<file path="src/rtl/data_mem_arb_pkg.sv">
`default_nettype none
// ============================================================================
// Module      : data_mem_arb_pkg
// Description : Shared types and constants for the data-memory arbiter.
// Revision    : 1.0 - initial release
// ============================================================================
package data_mem_arb_pkg;

    localparam int c_addr_w_default = 8;
    localparam int c_data_w_default = 16;
    localparam int c_starve_w       = 4;

    typedef enum logic [1:0] {
        IDLE    = 2'd0,
        ISSUE   = 2'd1,
        CAPTURE = 2'd2,
        LOCKED  = 2'd3
    } arb_state_t;

    typedef enum logic {
        OWN_CPU = 1'b0,
        OWN_LDR = 1'b1
    } owner_t;

endpackage
`default_nettype wire

</file>
<file path="src/rtl/data_mem_arbiter_if.sv">
`default_nettype none
// ============================================================================
// Module      : data_mem_arbiter_if
// Description : CPU, loader and memory bus bundle for data_mem_arbiter.
//               DATA_MEM_ARB_LOCK_EN adds the ldr_lock signal.
// Revision    : 1.0 - initial release
// ============================================================================
interface data_mem_arbiter_if
    import data_mem_arb_pkg::*;
#(
    parameter int ADDR_W = c_addr_w_default,
    parameter int DATA_W = c_data_w_default
) ();

    logic              cpu_req;
    logic              cpu_wr;
    logic [ADDR_W-1:0] cpu_addr;
    logic [DATA_W-1:0] cpu_wdata;
    logic              cpu_done;
    logic [DATA_W-1:0] cpu_rdata;
    logic              cpu_stall;

    logic              ldr_req;
    logic              ldr_wr;
    logic [ADDR_W-1:0] ldr_addr;
    logic [DATA_W-1:0] ldr_wdata;
    logic              ldr_done;
    logic [DATA_W-1:0] ldr_rdata;
`ifdef DATA_MEM_ARB_LOCK_EN
    logic              ldr_lock;
`endif

    logic [ADDR_W-1:0] mem_addr;
    logic              mem_wr;
    logic [DATA_W-1:0] mem_wdata;
    logic [DATA_W-1:0] mem_rdata;
    logic              busy;

`ifdef DATA_MEM_ARB_LOCK_EN
    modport slave (
        input  cpu_req, cpu_wr, cpu_addr, cpu_wdata,
        input  ldr_req, ldr_wr, ldr_addr, ldr_wdata, ldr_lock,
        input  mem_rdata,
        output cpu_done, cpu_rdata, cpu_stall,
        output ldr_done, ldr_rdata,
        output mem_addr, mem_wr, mem_wdata, busy
    );
    modport master (
        output cpu_req, cpu_wr, cpu_addr, cpu_wdata,
        output ldr_req, ldr_wr, ldr_addr, ldr_wdata, ldr_lock,
        output mem_rdata,
        input  cpu_done, cpu_rdata, cpu_stall,
        input  ldr_done, ldr_rdata,
        input  mem_addr, mem_wr, mem_wdata, busy
    );
`else
    modport slave (
        input  cpu_req, cpu_wr, cpu_addr, cpu_wdata,
        input  ldr_req, ldr_wr, ldr_addr, ldr_wdata,
        input  mem_rdata,
        output cpu_done, cpu_rdata, cpu_stall,
        output ldr_done, ldr_rdata,
        output mem_addr, mem_wr, mem_wdata, busy
    );
    modport master (
        output cpu_req, cpu_wr, cpu_addr, cpu_wdata,
        output ldr_req, ldr_wr, ldr_addr, ldr_wdata,
        output mem_rdata,
        input  cpu_done, cpu_rdata, cpu_stall,
        input  ldr_done, ldr_rdata,
        input  mem_addr, mem_wr, mem_wdata, busy
    );
`endif

endinterface
`default_nettype wire

</file>
<file path="src/rtl/data_mem_arbiter_arb_select.sv">
`default_nettype none
// ============================================================================
// Module      : arb_select
// Description : Combinational winner selection and next starvation count.
// Revision    : 1.0 - initial release
// ============================================================================
module arb_select
    import data_mem_arb_pkg::*;
#(
    parameter int CPU_PRIORITY = 1,
    parameter int STARVE_LIMIT = 4
) (
    input  logic                  cpu_req,
    input  logic                  ldr_req,
    input  logic [c_starve_w-1:0] starve_cnt,
    input  owner_t                last_owner,
    output logic                  grant,
    output owner_t                winner,
    output logic [c_starve_w-1:0] starve_nxt
);

    localparam logic [c_starve_w-1:0] c_starve_limit = c_starve_w'(STARVE_LIMIT);
    localparam logic [c_starve_w-1:0] c_one          = c_starve_w'(1);

    always_comb begin
        grant      = cpu_req | ldr_req;
        winner     = OWN_CPU;
        starve_nxt = '0;

        if (cpu_req && ldr_req) begin
            if (CPU_PRIORITY != 0) begin
                winner = (starve_cnt == c_starve_limit) ? OWN_LDR : OWN_CPU;
            end else begin
                winner = (last_owner == OWN_CPU) ? OWN_LDR : OWN_CPU;
            end
        end else if (ldr_req) begin
            winner = OWN_LDR;
        end

        // Count only CPU wins taken while the loader was left waiting.
        if (ldr_req && (winner == OWN_CPU)) begin
            starve_nxt = (starve_cnt == c_starve_limit) ? starve_cnt : starve_cnt + c_one;
        end
    end

endmodule
`default_nettype wire

</file>
<file path="src/rtl/data_mem_arbiter.sv">
`default_nettype none
// ============================================================================
// Module      : data_mem_arbiter
// Description : Serialises CPU and loader accesses to a single-port synchronous
//               data memory. Optional macro DATA_MEM_ARB_LOCK_EN adds ldr_lock.
// Revision    : 1.0 - initial release
// ============================================================================
module data_mem_arbiter
    import data_mem_arb_pkg::*;
#(
    parameter int ADDR_W       = c_addr_w_default,
    parameter int DATA_W       = c_data_w_default,
    parameter int CPU_PRIORITY = 1,
    parameter int STARVE_LIMIT = 4
) (
    input  logic              clk,
    input  logic              rst_n,
    data_mem_arbiter_if.slave bus
);

    arb_state_t            r_state;
    owner_t                r_owner;
    owner_t                r_last_owner;
    logic [c_starve_w-1:0] r_starve_cnt;
    logic [ADDR_W-1:0]     r_mem_addr;
    logic                  r_mem_wr;
    logic [DATA_W-1:0]     r_mem_wdata;
    logic                  r_cpu_done;
    logic                  r_ldr_done;

    logic                  w_cpu_req;
    logic                  w_grant;
    owner_t                w_winner;
    logic [c_starve_w-1:0] w_starve_nxt;
    logic [ADDR_W-1:0]     w_sel_addr;
    logic                  w_sel_wr;
    logic [DATA_W-1:0]     w_sel_wdata;

`ifdef DATA_MEM_ARB_LOCK_EN
    // While the loader holds the lock the CPU is invisible to arbitration.
    assign w_cpu_req = bus.cpu_req & (r_state != LOCKED);
`else
    assign w_cpu_req = bus.cpu_req;
`endif

    arb_select #(
        .CPU_PRIORITY (CPU_PRIORITY),
        .STARVE_LIMIT (STARVE_LIMIT)
    ) u_arb_select (
        .cpu_req    (w_cpu_req),
        .ldr_req    (bus.ldr_req),
        .starve_cnt (r_starve_cnt),
        .last_owner (r_last_owner),
        .grant      (w_grant),
        .winner     (w_winner),
        .starve_nxt (w_starve_nxt)
    );

    assign w_sel_addr  = (w_winner == OWN_CPU) ? bus.cpu_addr  : bus.ldr_addr;
    assign w_sel_wr    = (w_winner == OWN_CPU) ? bus.cpu_wr    : bus.ldr_wr;
    assign w_sel_wdata = (w_winner == OWN_CPU) ? bus.cpu_wdata : bus.ldr_wdata;

    always_ff @(posedge clk or negedge rst_n) begin
        if (!rst_n) begin
            r_state      <= IDLE;
            r_owner      <= OWN_CPU;
            r_last_owner <= OWN_LDR;
            r_starve_cnt <= '0;
            r_mem_addr   <= '0;
            r_mem_wr     <= 1'b0;
            r_mem_wdata  <= '0;
            r_cpu_done   <= 1'b0;
            r_ldr_done   <= 1'b0;
        end else begin
            // Write enable and done pulses live for exactly one state.
            r_mem_wr   <= 1'b0;
            r_cpu_done <= 1'b0;
            r_ldr_done <= 1'b0;

            case (r_state)
                IDLE: begin
                    r_starve_cnt <= w_starve_nxt;
                    if (w_grant) begin
                        r_mem_addr   <= w_sel_addr;
                        r_mem_wr     <= w_sel_wr;
                        r_mem_wdata  <= w_sel_wdata;
                        r_owner      <= w_winner;
                        r_last_owner <= w_winner;
                        r_state      <= ISSUE;
                    end
                end

                ISSUE: begin
                    r_cpu_done <= (r_owner == OWN_CPU);
                    r_ldr_done <= (r_owner == OWN_LDR);
                    r_state    <= CAPTURE;
                end

                CAPTURE: begin
`ifdef DATA_MEM_ARB_LOCK_EN
                    if ((r_owner == OWN_LDR) && bus.ldr_lock) begin
                        r_state <= LOCKED;
                    end else begin
                        r_state <= IDLE;
                    end
`else
                    r_state <= IDLE;
`endif
                end

`ifdef DATA_MEM_ARB_LOCK_EN
                LOCKED: begin
                    // starve_cnt is deliberately left untouched here.
                    if (!bus.ldr_lock) begin
                        r_state <= IDLE;
                    end else if (w_grant) begin
                        r_mem_addr   <= w_sel_addr;
                        r_mem_wr     <= w_sel_wr;
                        r_mem_wdata  <= w_sel_wdata;
                        r_owner      <= w_winner;
                        r_last_owner <= w_winner;
                        r_state      <= ISSUE;
                    end
                end
`endif

                default: begin
                    r_state <= IDLE;
                end
            endcase
        end
    end

    assign bus.mem_addr  = r_mem_addr;
    assign bus.mem_wr    = r_mem_wr;
    assign bus.mem_wdata = r_mem_wdata;
    assign bus.cpu_done  = r_cpu_done;
    assign bus.ldr_done  = r_ldr_done;
    // Read data comes straight from the memory in the capture cycle.
    assign bus.cpu_rdata = r_cpu_done ? bus.mem_rdata : '0;
    assign bus.ldr_rdata = r_ldr_done ? bus.mem_rdata : '0;
    assign bus.cpu_stall = bus.cpu_req & ~r_cpu_done;
    assign bus.busy      = (r_state != IDLE);

endmodule
`default_nettype wire

</file>
<file path="src/flat_wrapper.sv">
// flat-port wrapper written by rule: the top's interface ports become plain ports
module data_mem_arbiter_flat import data_mem_arb_pkg::*;
#(
    parameter int ADDR_W       = c_addr_w_default,
    parameter int DATA_W       = c_data_w_default,
    parameter int CPU_PRIORITY = 1,
    parameter int STARVE_LIMIT = 4
)
  (clk, rst_n, bus_cpu_req, bus_cpu_wr, bus_cpu_addr, bus_cpu_wdata, bus_ldr_req, bus_ldr_wr, bus_ldr_addr, bus_ldr_wdata, bus_mem_rdata, bus_cpu_done, bus_cpu_rdata, bus_cpu_stall, bus_ldr_done, bus_ldr_rdata, bus_mem_addr, bus_mem_wr, bus_mem_wdata, bus_busy);
  data_mem_arbiter_if #(.ADDR_W(ADDR_W), .DATA_W(DATA_W)) bus_i ();
  input  logic clk;
  input  logic rst_n;
  input wire logic [$bits(bus_i.cpu_req)-1:0] bus_cpu_req;
  input wire logic [$bits(bus_i.cpu_wr)-1:0] bus_cpu_wr;
  input wire logic [$bits(bus_i.cpu_addr)-1:0] bus_cpu_addr;
  input wire logic [$bits(bus_i.cpu_wdata)-1:0] bus_cpu_wdata;
  input wire logic [$bits(bus_i.ldr_req)-1:0] bus_ldr_req;
  input wire logic [$bits(bus_i.ldr_wr)-1:0] bus_ldr_wr;
  input wire logic [$bits(bus_i.ldr_addr)-1:0] bus_ldr_addr;
  input wire logic [$bits(bus_i.ldr_wdata)-1:0] bus_ldr_wdata;
  input wire logic [$bits(bus_i.mem_rdata)-1:0] bus_mem_rdata;
  output wire logic [$bits(bus_i.cpu_done)-1:0] bus_cpu_done;
  output wire logic [$bits(bus_i.cpu_rdata)-1:0] bus_cpu_rdata;
  output wire logic [$bits(bus_i.cpu_stall)-1:0] bus_cpu_stall;
  output wire logic [$bits(bus_i.ldr_done)-1:0] bus_ldr_done;
  output wire logic [$bits(bus_i.ldr_rdata)-1:0] bus_ldr_rdata;
  output wire logic [$bits(bus_i.mem_addr)-1:0] bus_mem_addr;
  output wire logic [$bits(bus_i.mem_wr)-1:0] bus_mem_wr;
  output wire logic [$bits(bus_i.mem_wdata)-1:0] bus_mem_wdata;
  output wire logic [$bits(bus_i.busy)-1:0] bus_busy;
  assign bus_i.cpu_req = bus_cpu_req;
  assign bus_i.cpu_wr = bus_cpu_wr;
  assign bus_i.cpu_addr = bus_cpu_addr;
  assign bus_i.cpu_wdata = bus_cpu_wdata;
  assign bus_i.ldr_req = bus_ldr_req;
  assign bus_i.ldr_wr = bus_ldr_wr;
  assign bus_i.ldr_addr = bus_ldr_addr;
  assign bus_i.ldr_wdata = bus_ldr_wdata;
  assign bus_i.mem_rdata = bus_mem_rdata;
  assign bus_cpu_done = bus_i.cpu_done;
  assign bus_cpu_rdata = bus_i.cpu_rdata;
  assign bus_cpu_stall = bus_i.cpu_stall;
  assign bus_ldr_done = bus_i.ldr_done;
  assign bus_ldr_rdata = bus_i.ldr_rdata;
  assign bus_mem_addr = bus_i.mem_addr;
  assign bus_mem_wr = bus_i.mem_wr;
  assign bus_mem_wdata = bus_i.mem_wdata;
  assign bus_busy = bus_i.busy;
  data_mem_arbiter #(.ADDR_W(ADDR_W), .DATA_W(DATA_W), .CPU_PRIORITY(CPU_PRIORITY), .STARVE_LIMIT(STARVE_LIMIT)) u_core (.clk(clk), .rst_n(rst_n), .bus(bus_i));
endmodule
</file>
<file path="config.mk">
export PLATFORM = asap7
export DESIGN_NAME = data_mem_arbiter_flat
export DESIGN_NICKNAME = d
export VERILOG_FILES = /design/src/rtl/data_mem_arb_pkg.sv /design/src/rtl/data_mem_arbiter_if.sv /design/src/rtl/data_mem_arbiter_arb_select.sv /design/src/rtl/data_mem_arbiter.sv /design/src/flat_wrapper.sv
export SDC_FILE = /design/constraint.sdc
export NUM_CORES = 1
export LEC_CHECK = 0
export ABC_CLOCK_PERIOD_IN_PS = 320
export BUFFER_PORTS_ARGS = -buffer_cell BUFx2_ASAP7_75t_R
export CAP_MARGIN = 20
export CORE_UTILIZATION = 45
export CORNER = TC
export DETAILED_ROUTE_END_ITERATION = 12
export PLACE_DENSITY_LB_ADDON = 0.2
export SLEW_MARGIN = 15
export SYNTH_ARGS = -nofsm -noshare
export SYNTH_HDL_FRONTEND = slang
export SYNTH_SLANG_ARGS = --single-unit
</file>
<file path="constraint.sdc">
# times in ps, capacitances in fF
create_clock -name clk -period 320 [get_ports clk]
set_input_delay 16 -clock clk [delete_from_list [all_inputs] [get_ports clk]]
set_output_delay 16 -clock clk [all_outputs]
set_load 0.5 [all_outputs]
</file>
==> flow_metrics.py, run 1 <==
metrics = {
    "hold_path": {
        "worstHoldEndpoint": "u_core.bus.mem_addr[7]",
        "worstHoldPathType": "input port to register",
        "holdPathStages": 3,
        "hp-start": "bus_ldr_addr[7]",
    },
    "synth": {
        "synth_top_area_share_pct": 46.6,
        "synth-seq-area-share_pct": 46.6,
        "yosys.area.top_type": "DFFASRHQNx1",
        "yosys-top-cells-area": "DFFASRHQNx1 47%, AO221x2 12%, AND2x2 11%",
        "ys_ff_latch": 34,
        "syn_avg_cell_area_sq_um": 0.144,
        "async_flop_share_pct": 100,
        "synth_ff_type": "DFFASRHQNx1",
        "yosysMostFrequentCell": "INVx1",
        "netlist_instances": 192,
        "synth_cell_types": 23,
        "synth_common_cells": "36 x INVx1, 34 x AND2x2, 34 x DFFASRHQNx1",
        "synth_warnings": 1,
        "synthesis.area_sq_um": 27.6,
    },
    "clocking": {
        "cts_sinks": 34,
        "cts_max_level": 2,
        "cts_buffers": 5,
        "post-cts-setup-buffers": 0,
        "cts_tree": "done",
        "clock_latency_ps": 51,
        "clockRootBuffer": "BUFx2",
        "cts.path.max_buffers": 2,
        "clkTransAtPathRegs_ps": 30,
    },
    "sta": {
        "fmax_mhz": 3540,
        "skew_ps": 4.57,
        "setup_viol_count_final": 0,
        "finalCriticalPeriod_ps": 283,
        "holdWs_ps": 3.62,
        "tns_ps": 0,
        "min_period_over_period_pct": 88.3,
        "rsz0062_at_grt": "false",
        "fin_ws_ps": 37.4,
        "finalHoldViolCount": 0,
        "tightest_slew_ps": 152,
        "slew_headroom_pct": 52.4,
        "maxSlewViolCount": 0,
    },
    "global_routing": {
        "track_usage_pct": 9.36,
        "grt_pass1_wl_um": 1160,
        "grt_pass1_vias": 2612,
        "grt-ovfl-total": 0,
        "grt_max_degree": 35,
    },
    "floorplan": {
        "die_x_um": 9.84,
        "io-pin-count": 131,
        "dieHeight_um": 9.84,
        "row_count": 28,
        "core_sq_um": 58.8,
        "die-area_sq_um": 96.7,
        "initial_core_util_pct": 47.0,
    },
    "place": {
        "portBuffers": 130,
        "place.gp.congestion": 0.537,
        "dp_slack_ps": 57.6,
        "placed_cell_area_sq_um": 39.2,
        "dp_hpwl_um": 565,
    },
    "cells_and_area": {
        "diodes": 0,
        "n_fill_cell": 324,
        "multi_input_area_sq_um": 12.0,
        "regArea_sq_um": 12.9,
        "drive_gt1_share_pct": 63.6,
        "final_nets": 484,
        "stdcell_area_sq_um": 44.4,
        "synthToLayoutAreaGrowth_pct": 60.8,
    },
    "detailed_routing": {
        "vias_per_cell": 5.74,
        "wire_per_inst_um": 1.59,
        "drt_iter0_markers": 75,
        "wl_um": 751,
        "ant_nets": 0,
        "drc": 0,
        "via_count": 2704,
        "dr.pass1.iters": 4,
    },
    "worst_setup_path": {
        "r2r_cells": 5,
        "crit_path_start_kind": "register",
        "worstPathArrival_ps": 318,
        "crit_fanout": 25,
        "r2r_setup_slack_ps": 37,
        "end_kind": "register",
        "timing.rr.start": "u_core.r_starve_cnt[2]",
        "reg2reg_to": "u_core.bus.mem_wdata[6]",
        "crit_required_ps": 355,
        "crit_type": "register to register",
    },
    "run_status": {
        "status": "finished, final reports clean",
    },
    "power_and_ir_drop": {
        "peakVddDrop_mv": 4.43,
        "powerDensity_mw_per_mm2": 16600,
        "finalPower_uw": 737,
        "p_leak_uw": 0.0331,
    },
    "job": {
        "cap_violations": 0,
    },
}
[sequential cells by signal (all words and copies together), names as in the netlist]
register	count
u_core.bus.mem_wdata	16
u_core.bus.mem_addr	8
u_core.r_starve_cnt	4
u_core.r_state	2
u_core.bus.cpu_done	1
u_core.bus.ldr_done	1
u_core.bus.mem_wr	1
u_core.r_owner	1
[cells in the final DEF, fill, tap and decap left out, types with 5 or more instances in the layout]
cell type and count:
NOR2x1 27, INVx1 36, BUFx2 196, AND2x2 34, OA21x2 5, DFFASRHQNx1 34
TIEHIx1 34, AND3x1 6, AO221x2 20
[worst max-delay path by stage]
stage / start / end / depth (start not counted)
5_1_grt: u_core.r_starve_cnt[1] / u_core.bus.mem_wdata[8] / 5
2_1_floorplan: u_core.r_state[1] / u_core.bus.mem_wdata[13] / 6
3_3_place_gp: u_core.r_starve_cnt[1] / u_core.bus.mem_wdata[4] / 4
6_report: u_core.r_starve_cnt[2] / u_core.bus.mem_wdata[6] / 5
3_5_place_dp: u_core.r_starve_cnt[1] / u_core.bus.mem_addr[1] / 4
4_1_cts: u_core.r_starve_cnt[1] / u_core.bus.mem_wdata[3] / 5
[critical path, stage by stage (launching register included)]
cell         delay, ps
DFFASRHQNx1         75
INVx1               34
AO31x2              29
AND3x2              60
AO221x2             46
BUFx2               18
[cells by family after synthesis]
group           after synthesis  share of synthesized area (%)
other cells                   1                          0.158
flops                        34                           46.6
buf+inv                      46                           9.71
compound gates               39                           20.2
simple gates                 72                           23.3
[stage by stage]
stage | util (%) | instances
4_1_cts | 75.2 | 468
6_report | 75.6 | 471
3_5_place_dp | 66.8 | 403
3_3_place_gp | 66.8 | 403
2_1_floorplan | - | 225
5_1_grt | 75.6 | 471
[what timing repair did]
item                                    4_1_cts  5_1_grt
hold buffers                                 57        3
hold endpoints to repair                     60        4
endpoints found under the setup margin        0        0
gates resized for setup                       0        0
[power by group]
group	switching, uW	internal [uW]
Combinational	166	245
Sequential	43.3	199
Clock	40.4	42.3
[metal layers]
metal / global-route usage (%) / wire (um)
M6: 0 / 0
M7: 0 / 0
M4: 3.08 / 63
M3: 19.3 / 372
M5: 7.16 / 94
M2: 16.5 / 220
[cell type report]
type | instances | share of cell area, %
sequential | 34 | 29.0
inverter | 36 | 3.54
timing repair buffer | 192 | 31.6
clock buffer | 8 | 1.84
tap | 56 | 3.67
multi-input combinational | 111 | 27.0
tie | 34 | 3.35
Note: power is estimated with default switching activity, not from simulation.
==> run 2, diff against run 1 <==
--- a/config.mk
+++ b/config.mk
@@ -5,10 +5,11 @@
 export SDC_FILE = /design/constraint.sdc
 export NUM_CORES = 1
 export LEC_CHECK = 0
+export ABC_AREA = 1
 export ABC_CLOCK_PERIOD_IN_PS = 320
 export BUFFER_PORTS_ARGS = -buffer_cell BUFx2_ASAP7_75t_R
 export CAP_MARGIN = 20
-export CORE_UTILIZATION = 45
+export CORE_UTILIZATION = 47
 export CORNER = TC
 export DETAILED_ROUTE_END_ITERATION = 12
 export PLACE_DENSITY_LB_ADDON = 0.2
==> run 2 against run 1 <==
- the flow now finishes with violations (negative hold slack)
- cell area rose by 17%
- die area increased by 9.2%
- worst setup slack got worse by 3.2 ps
- maximum frequency fell by 1.1%
- wire length grew 7.9%
- synthesized area is 17% higher
- critical endpoint is now u_core.bus.mem_addr[2]
- largest cell class unchanged
- highest routed layer unchanged
==> flow_metrics.py, run 2 <==
metrics = {
    "worst_setup_path": {
        "timing.rr.start": "u_core.r_state[1]",
        "end_kind": "register",
        "crit_chain": "NAND2x2, INVx3, NAND2x2, BUFx6f, AOI21x1, AOI21x1, BUFx2",
        "crit_path_start_kind": "register",
        "crit_family": "flip-flops",
        "r2r_setup_slack_ps": 34,
        "crit_buf_inv": 3,
        "crit_type": "register to register",
        "worstSetupStartpoint": "u_core.r_state[1]",
        "crit_required_ps": 357,
        "slowest_stage": "DFFASRHQNx1",
        "crit_fanout": 50,
        "cp_slowest_stage_delay_ps": 80,
        "worstPathArrival_ps": 323,
    },
    "sta": {
        "finalCriticalPeriod_ps": 286,
        "finalHoldViolCount": 2,
        "tns_ps": 0,
        "skew_ps": 4.66,
        "slew_headroom_pct": 46.2,
        "holdWs_ps": -2.33,
        "fmax_mhz": 3500,
        "maxSlewViolCount": 0,
        "min_period_over_period_pct": 89.3,
        "tightest_slew_ps": 172,
        "fin_ws_ps": 34.2,
        "setup_viol_count_final": 0,
        "rsz0062_at_grt": "false",
    },
    "synth": {
        "syn_avg_cell_area_sq_um": 0.126,
        "synthesis.area_sq_um": 32.2,
        "yosys-top-cells-area": "DFFASRHQNx1 40%, AOI21x1 18%, NOR2x1 10%",
        "netlist_instances": 256,
        "synth-seq-area-share_pct": 40.0,
        "synth-simple-area-share_pct": 27.9,
        "synth_common_cells": "49 x AOI21x1, 47 x INVx1, 38 x NOR2x1",
        "async_flop_share_pct": 100,
        "synth_comb_area_leader": "simple AND/OR/NAND/NOR gates",
        "synthAdderAreaFrac_pct": 0,
        "synth_compound_gate_area_share_pct": 20.1,
        "synth_ff_type": "DFFASRHQNx1",
        "synth_cell_types": 24,
        "yosys.area.top_type": "DFFASRHQNx1",
        "ys_ff_latch": 34,
        "synth_warnings": 1,
        "synth_xor_area_share_pct": 0.996,
        "synth_top_area_share_pct": 40.0,
        "yosysMostFrequentCell": "AOI21x1",
    },
    "cells_and_area": {
        "layout_common_cells": "236 x BUFx2, 49 x AOI21x1, 47 x INVx1",
        "n_fill_cell": 330,
        "drive_gt1_share_pct": 54.3,
        "synthToLayoutAreaGrowth_pct": 61.4,
        "multi_input_area_sq_um": 15.8,
        "final_common_cell": "BUFx2",
        "regArea_sq_um": 12.9,
        "final_cell_count_no_fill": 576,
        "diodes": 0,
        "largest_reg_flops": 16,
        "final_nets": 585,
    },
    "run_status": {
        "status": "finished with violations",
        "violations": "negative hold slack",
    },
    "clocking": {
        "clock_latency_ps": 52,
        "clkTransAtPathRegs_ps": 33,
        "cts.path.max_buffers": 2,
        "cts_resized": 0,
        "cts_max_level": 2,
        "clockRootBuffer": "BUFx2",
        "cts_buffers": 5,
        "cts_tree": "done",
        "cts_sinks": 34,
    },
    "power_and_ir_drop": {
        "powerDensity_mw_per_mm2": 15700,
        "cell_internal_pwr_uw": 511,
        "peakVddDrop_mv": 4.16,
        "swShare_pct": 37.4,
        "netSwitchingPower_uw": 305,
        "pwr-share-comb_pct": 58.7,
        "finalPower_uw": 816,
        "p_leak_uw": 0.0383,
        "p_clk_share_pct": 10.4,
        "power_frac_seq_pct": 30.9,
    },
    "detailed_routing": {
        "vias_per_cell": 5.32,
        "drc": 0,
        "via_count": 3067,
        "wl_um": 810,
        "wire_per_inst_um": 1.41,
        "ant_nets": 0,
        "dr.pass1.iters": 2,
        "drt_iter0_markers": 34,
    },
    "place": {
        "portBuffers": 130,
        "place.gp.congestion": 0.545,
        "placed_cells": 468,
        "dp_slack_ps": 64.1,
        "dp_hpwl_um": 555,
    },
    "floorplan": {
        "io-pin-count": 131,
        "die-area_sq_um": 106,
        "row_count": 30,
        "initial_core_util_pct": 48.4,
        "dieHeight_um": 10.3,
        "core_sq_um": 66.5,
        "die_x_um": 10.3,
    },
    "global_routing": {
        "grt_pass1_wl_um": 1380,
        "grt_max_degree": 51,
        "grt_pass1_vias": 3134,
        "track_usage_pct": 9.85,
        "grt-ovfl-total": 0,
    },
    "job": {
        "cap_violations": 0,
    },
    "hold_path": {
        "worstHoldPathType": "input port to asynchronous set/reset pin",
    },
}
[run 2: changes by cell type in the layout (fill, tap and decap cells not counted), sizes merged, moves of 3 or more]
cell   previous run  this run
NAND2             1        30
OA21              5         2
NOR2             27        38
BUF             200       240
AND2             36        28
INV              36        50
AND3              7         2
AOI21             1        49
AO221            24         0
[run 2: routing by layer]
layer  vias up  global-route usage (%)  wire length [um]
M4          58                    3.56                83
M2        1552                    20.6               285
M3         211                    19.4               387
M5           0                    4.79                54
M6           0                       0                 0
M1        1246                       -                 -
M7           -                       0                 0
[run 2: kinds of logic after synthesis]
family | count (synthesis)
AND/OR/NAND/NOR | 100
buffers and inverters | 63
AO/OA/AOI/OAI | 56
flip-flops | 34
XOR/XNOR | 2
other | 1
[run 2: path summary, 6_finish.rpt]
check | to | cells past startpoint
worst max-delay path | u_core.bus.mem_addr[2] | 7
worst min-delay path | u_core.r_starve_cnt[3] | 2
worst max register to register | u_core.bus.mem_addr[2] | 7
worst min register to register | u_core.bus.cpu_done | 1
max in group asynchronous | u_core.bus.mem_wdata[5] | 2
min in group clk | u_core.bus.mem_wdata[2] | 4
[run 2: area by class of cell]
class                           instances  share of cell area (%)
Timing Repair Buffer                  232                    32.7
Multi-Input combinational cell        158                    30.3
Sequential cell                        34                    24.8
Inverter                               50                    4.35
Tap cell                               60                    3.37
Tie cell                               34                    2.86
Clock buffer                            8                    1.57
[run 2: power groups by stage]
stage	sequential, uW	combinational [uW]	clock (uW)
after floorplan	245	296	0
after CTS	252	475	84.3
after global placement	255	392	0
after global routing	256	504	87.8
final	252	479	84.5
after detailed placement	256	397	0
[run 2: per-stage QoR]
step           cell area (sq um)  hold WS [ps]  util (%)
2_1_floorplan               33.6         -5.16         -
3_3_place_gp                43.9          40.7      66.0
3_5_place_dp                43.9          41.5      66.0
4_1_cts                     52.0         0.883      78.2
5_1_grt                     52.0          1.25      78.2
6_report                    52.0         -2.33      78.2
[run 2: timing repair]
item                      in CTS  in global routing
hold buffers                 100                  0
setup buffers                  0                  0
hold endpoints to repair      59                  0
==> run 3, diff against run 2 <==
--- a/config.mk
+++ b/config.mk
@@ -11,6 +11,7 @@
 export CAP_MARGIN = 20
 export CORE_UTILIZATION = 47
 export CORNER = TC
+export CTS_BUF_LIST = BUFx8_ASAP7_75t_R BUFx16f_ASAP7_75t_R
 export DETAILED_ROUTE_END_ITERATION = 12
 export PLACE_DENSITY_LB_ADDON = 0.2
 export SLEW_MARGIN = 15
==> constraint.sdc (replaced) <==
# times in ps, capacitances in fF
create_clock -name clk -period 320 [get_ports clk]
set_input_delay 48 -clock clk [delete_from_list [all_inputs] [get_ports clk]]
set_output_delay 48 -clock clk [all_outputs]
set_load 0.5 [all_outputs]
==> run 3 against run 2 <==
- count of clock-buffer cells in the layout did not move
- clock skew is 2.9 ps lower
- die area unchanged
- maximum frequency is 11% higher
- register-to-register slack improved by 29 ps
- sequential share of layout area increased by 3.6 points
- global-route usage down 1.5 points
- critical endpoint unchanged
- hold slack better by 25 ps
- cell area is 13% lower
- via count shrank 15%
- the run now ends clean
- sequential power down 2%
- sequential cell count did not move
- largest power group unchanged
==> flow_metrics.py, run 3 (synthesized netlist as in run 2, its figures left out) <==
metrics = {
    "floorplan": {
        "dieHeight_um": 10.3,
        "core_sq_um": 66.5,
        "io-pin-count": 131,
        "die-area_sq_um": 106,
        "row_count": 30,
        "die_x_um": 10.3,
        "initial_core_util_pct": 48.4,
    },
    "cells_and_area": {
        "drive_gt1_share_pct": 43.4,
        "largest_reg_flops": 16,
        "diodes": 0,
        "layout_common_cells": "130 x BUFx2, 49 x AOI21x1, 47 x INVx1",
        "synthToLayoutAreaGrowth_pct": 40.8,
        "final_nets": 486,
        "final_common_cell": "BUFx2",
    },
    "clocking": {
        "ctsHoldBuffers": 0,
        "clockRootBuffer": "BUFx8",
        "cts.path.max_buffers": 2,
        "cts_buffers": 5,
        "cts_max_level": 2,
        "cts_sinks": 34,
        "clock_latency_ps": 46,
        "clkTransAtPathRegs_ps": 14,
        "post-cts-setup-buffers": 0,
        "cts_tree": "done",
        "cts_resized": 0,
    },
    "place": {
        "place.gp.congestion": 0.545,
        "dp_hpwl_um": 552,
        "portBuffers": 130,
    },
    "worst_setup_path": {
        "slowest_stage": "DFFASRHQNx1",
        "crit_chain": "NAND2x2, INVx3, NAND2x2, BUFx6f, AOI21x1, AOI21x1",
        "end_kind": "register",
        "crit_buf_inv": 2,
        "worstPathArrival_ps": 286,
        "r2r_setup_slack_ps": 63,
        "crit_family": "flip-flops",
        "cp.depth": 6,
        "reg2reg_to": "u_core.bus.mem_addr[2]",
        "crit_required_ps": 349,
        "crit_fanout": 50,
        "cp_slowest_stage_delay_ps": 74,
        "timing.rr.start": "u_core.r_state[1]",
        "crit_path_start_kind": "register",
        "crit_type": "register to register",
        "r2r_cells": 6,
        "worstSetupStartpoint": "u_core.r_state[1]",
    },
    "power_and_ir_drop": {
        "finalPower_uw": 775,
        "p_leak_uw": 0.0325,
        "powerDensity_mw_per_mm2": 17100,
        "pwr-share-comb_pct": 51.8,
        "swShare_pct": 36.3,
        "peakVddDrop_mv": 3.62,
        "p_clk_share_pct": 16.4,
        "netSwitchingPower_uw": 282,
        "power_frac_seq_pct": 31.8,
        "cell_internal_pwr_uw": 493,
    },
    "global_routing": {
        "track_usage_pct": 8.31,
        "grt_pass1_wl_um": 1160,
        "grt-ovfl-total": 0,
        "grt_pass1_vias": 2662,
        "grt_max_degree": 51,
    },
    "detailed_routing": {
        "drt_iter0_markers": 59,
        "wire_per_inst_um": 1.45,
        "via_count": 2592,
        "dr.pass1.iters": 2,
        "ant_nets": 0,
        "drc": 0,
        "vias_per_cell": 5.43,
        "wl_um": 693,
    },
    "sta": {
        "rsz0062_at_grt": "false",
        "setup_viol_count_final": 0,
        "min_period_over_period_pct": 80.3,
        "skew_ps": 1.72,
        "tightest_slew_ps": 149,
        "maxSlewViolCount": 0,
        "fmax_mhz": 3890,
        "tns_ps": 0,
        "finalHoldViolCount": 0,
        "slew_headroom_pct": 53.3,
        "finalCriticalPeriod_ps": 257,
    },
    "hold_path": {
        "hp-start": "bus_ldr_wr",
        "worstHoldPathType": "input port to register",
        "holdPathStages": 3,
        "worstHoldEndpoint": "u_core.bus.mem_wr",
    },
    "job": {
        "cap_violations": 0,
    },
    "run_status": {
        "status": "finished, final reports clean",
    },
}
[run 3: cell count changes in the layout (fill, tap and decap cells not counted), sizes merged]
| cell | delta |
|---|---|
| BUF | -99 |
[run 3: worst min-delay path, stage by stage]
cell and delay [ps]:
BUFx2 16, OAI21x1 11, NOR2x1 8
[run 3: worst max path at each step]
stage / end / slack, ps
floorplan: u_core.bus.mem_addr[0] / 98
global placement: u_core.bus.mem_addr[5] / 70
detailed placement: u_core.bus.mem_wdata[2] / 63
CTS: u_core.r_owner / 66
global route: u_core.bus.mem_addr[6] / 52
finish: u_core.bus.mem_addr[2] / 63
[run 3: cell type report]
type | instances | area (sq um)
Fill cell | 427 | 21.1
Multi-Input combinational cell | 158 | 15.8
Sequential cell | 34 | 12.9
Timing Repair Buffer | 133 | 9.80
Inverter | 50 | 2.26
Tap cell | 60 | 1.75
Tie cell | 34 | 1.49
Clock buffer | 8 | 1.40
[run 3: power groups by stage]
stage / Clock, uW / Combinational (uW) / Sequential, uW
detailed placement: 0 / 404 / 250
finish: 127 / 401 / 247
CTS: 128 / 405 / 247
floorplan: 0 / 296 / 245
global route: 132 / 426 / 251
global placement: 0 / 399 / 249
[run 3: per-stage QoR]
step | util [%] | cell area, sq um | worst slack, ps | hold slack, ps | instances
after global placement | 66.1 | 43.9 | 69.7 | 63.5 | 469
final | 68.2 | 45.3 | 63.0 | 22.6 | 477
after detailed placement | 66.1 | 43.9 | 63.0 | 63.8 | 469
after global routing | 68.2 | 45.3 | 52.3 | 22.6 | 477
after floorplan | - | 33.6 | 98.4 | 26.8 | 289
after CTS | 68.2 | 45.3 | 65.8 | 22.1 | 477
[run 3: per-layer routing]
metal / wire length (um) / part of all wire [%] / global-route usage [%] / vias up
M7: 0 / 0 / 0 / -
M6: 0 / 0 / 0 / 0
M5: 53 / 7.6 / 4.63 / 0
M4: 79 / 11 / 3.97 / 59
M3: 307 / 44 / 15.0 / 169
M2: 253 / 37 / 17.6 / 1316
M1: - / - / - / 1048
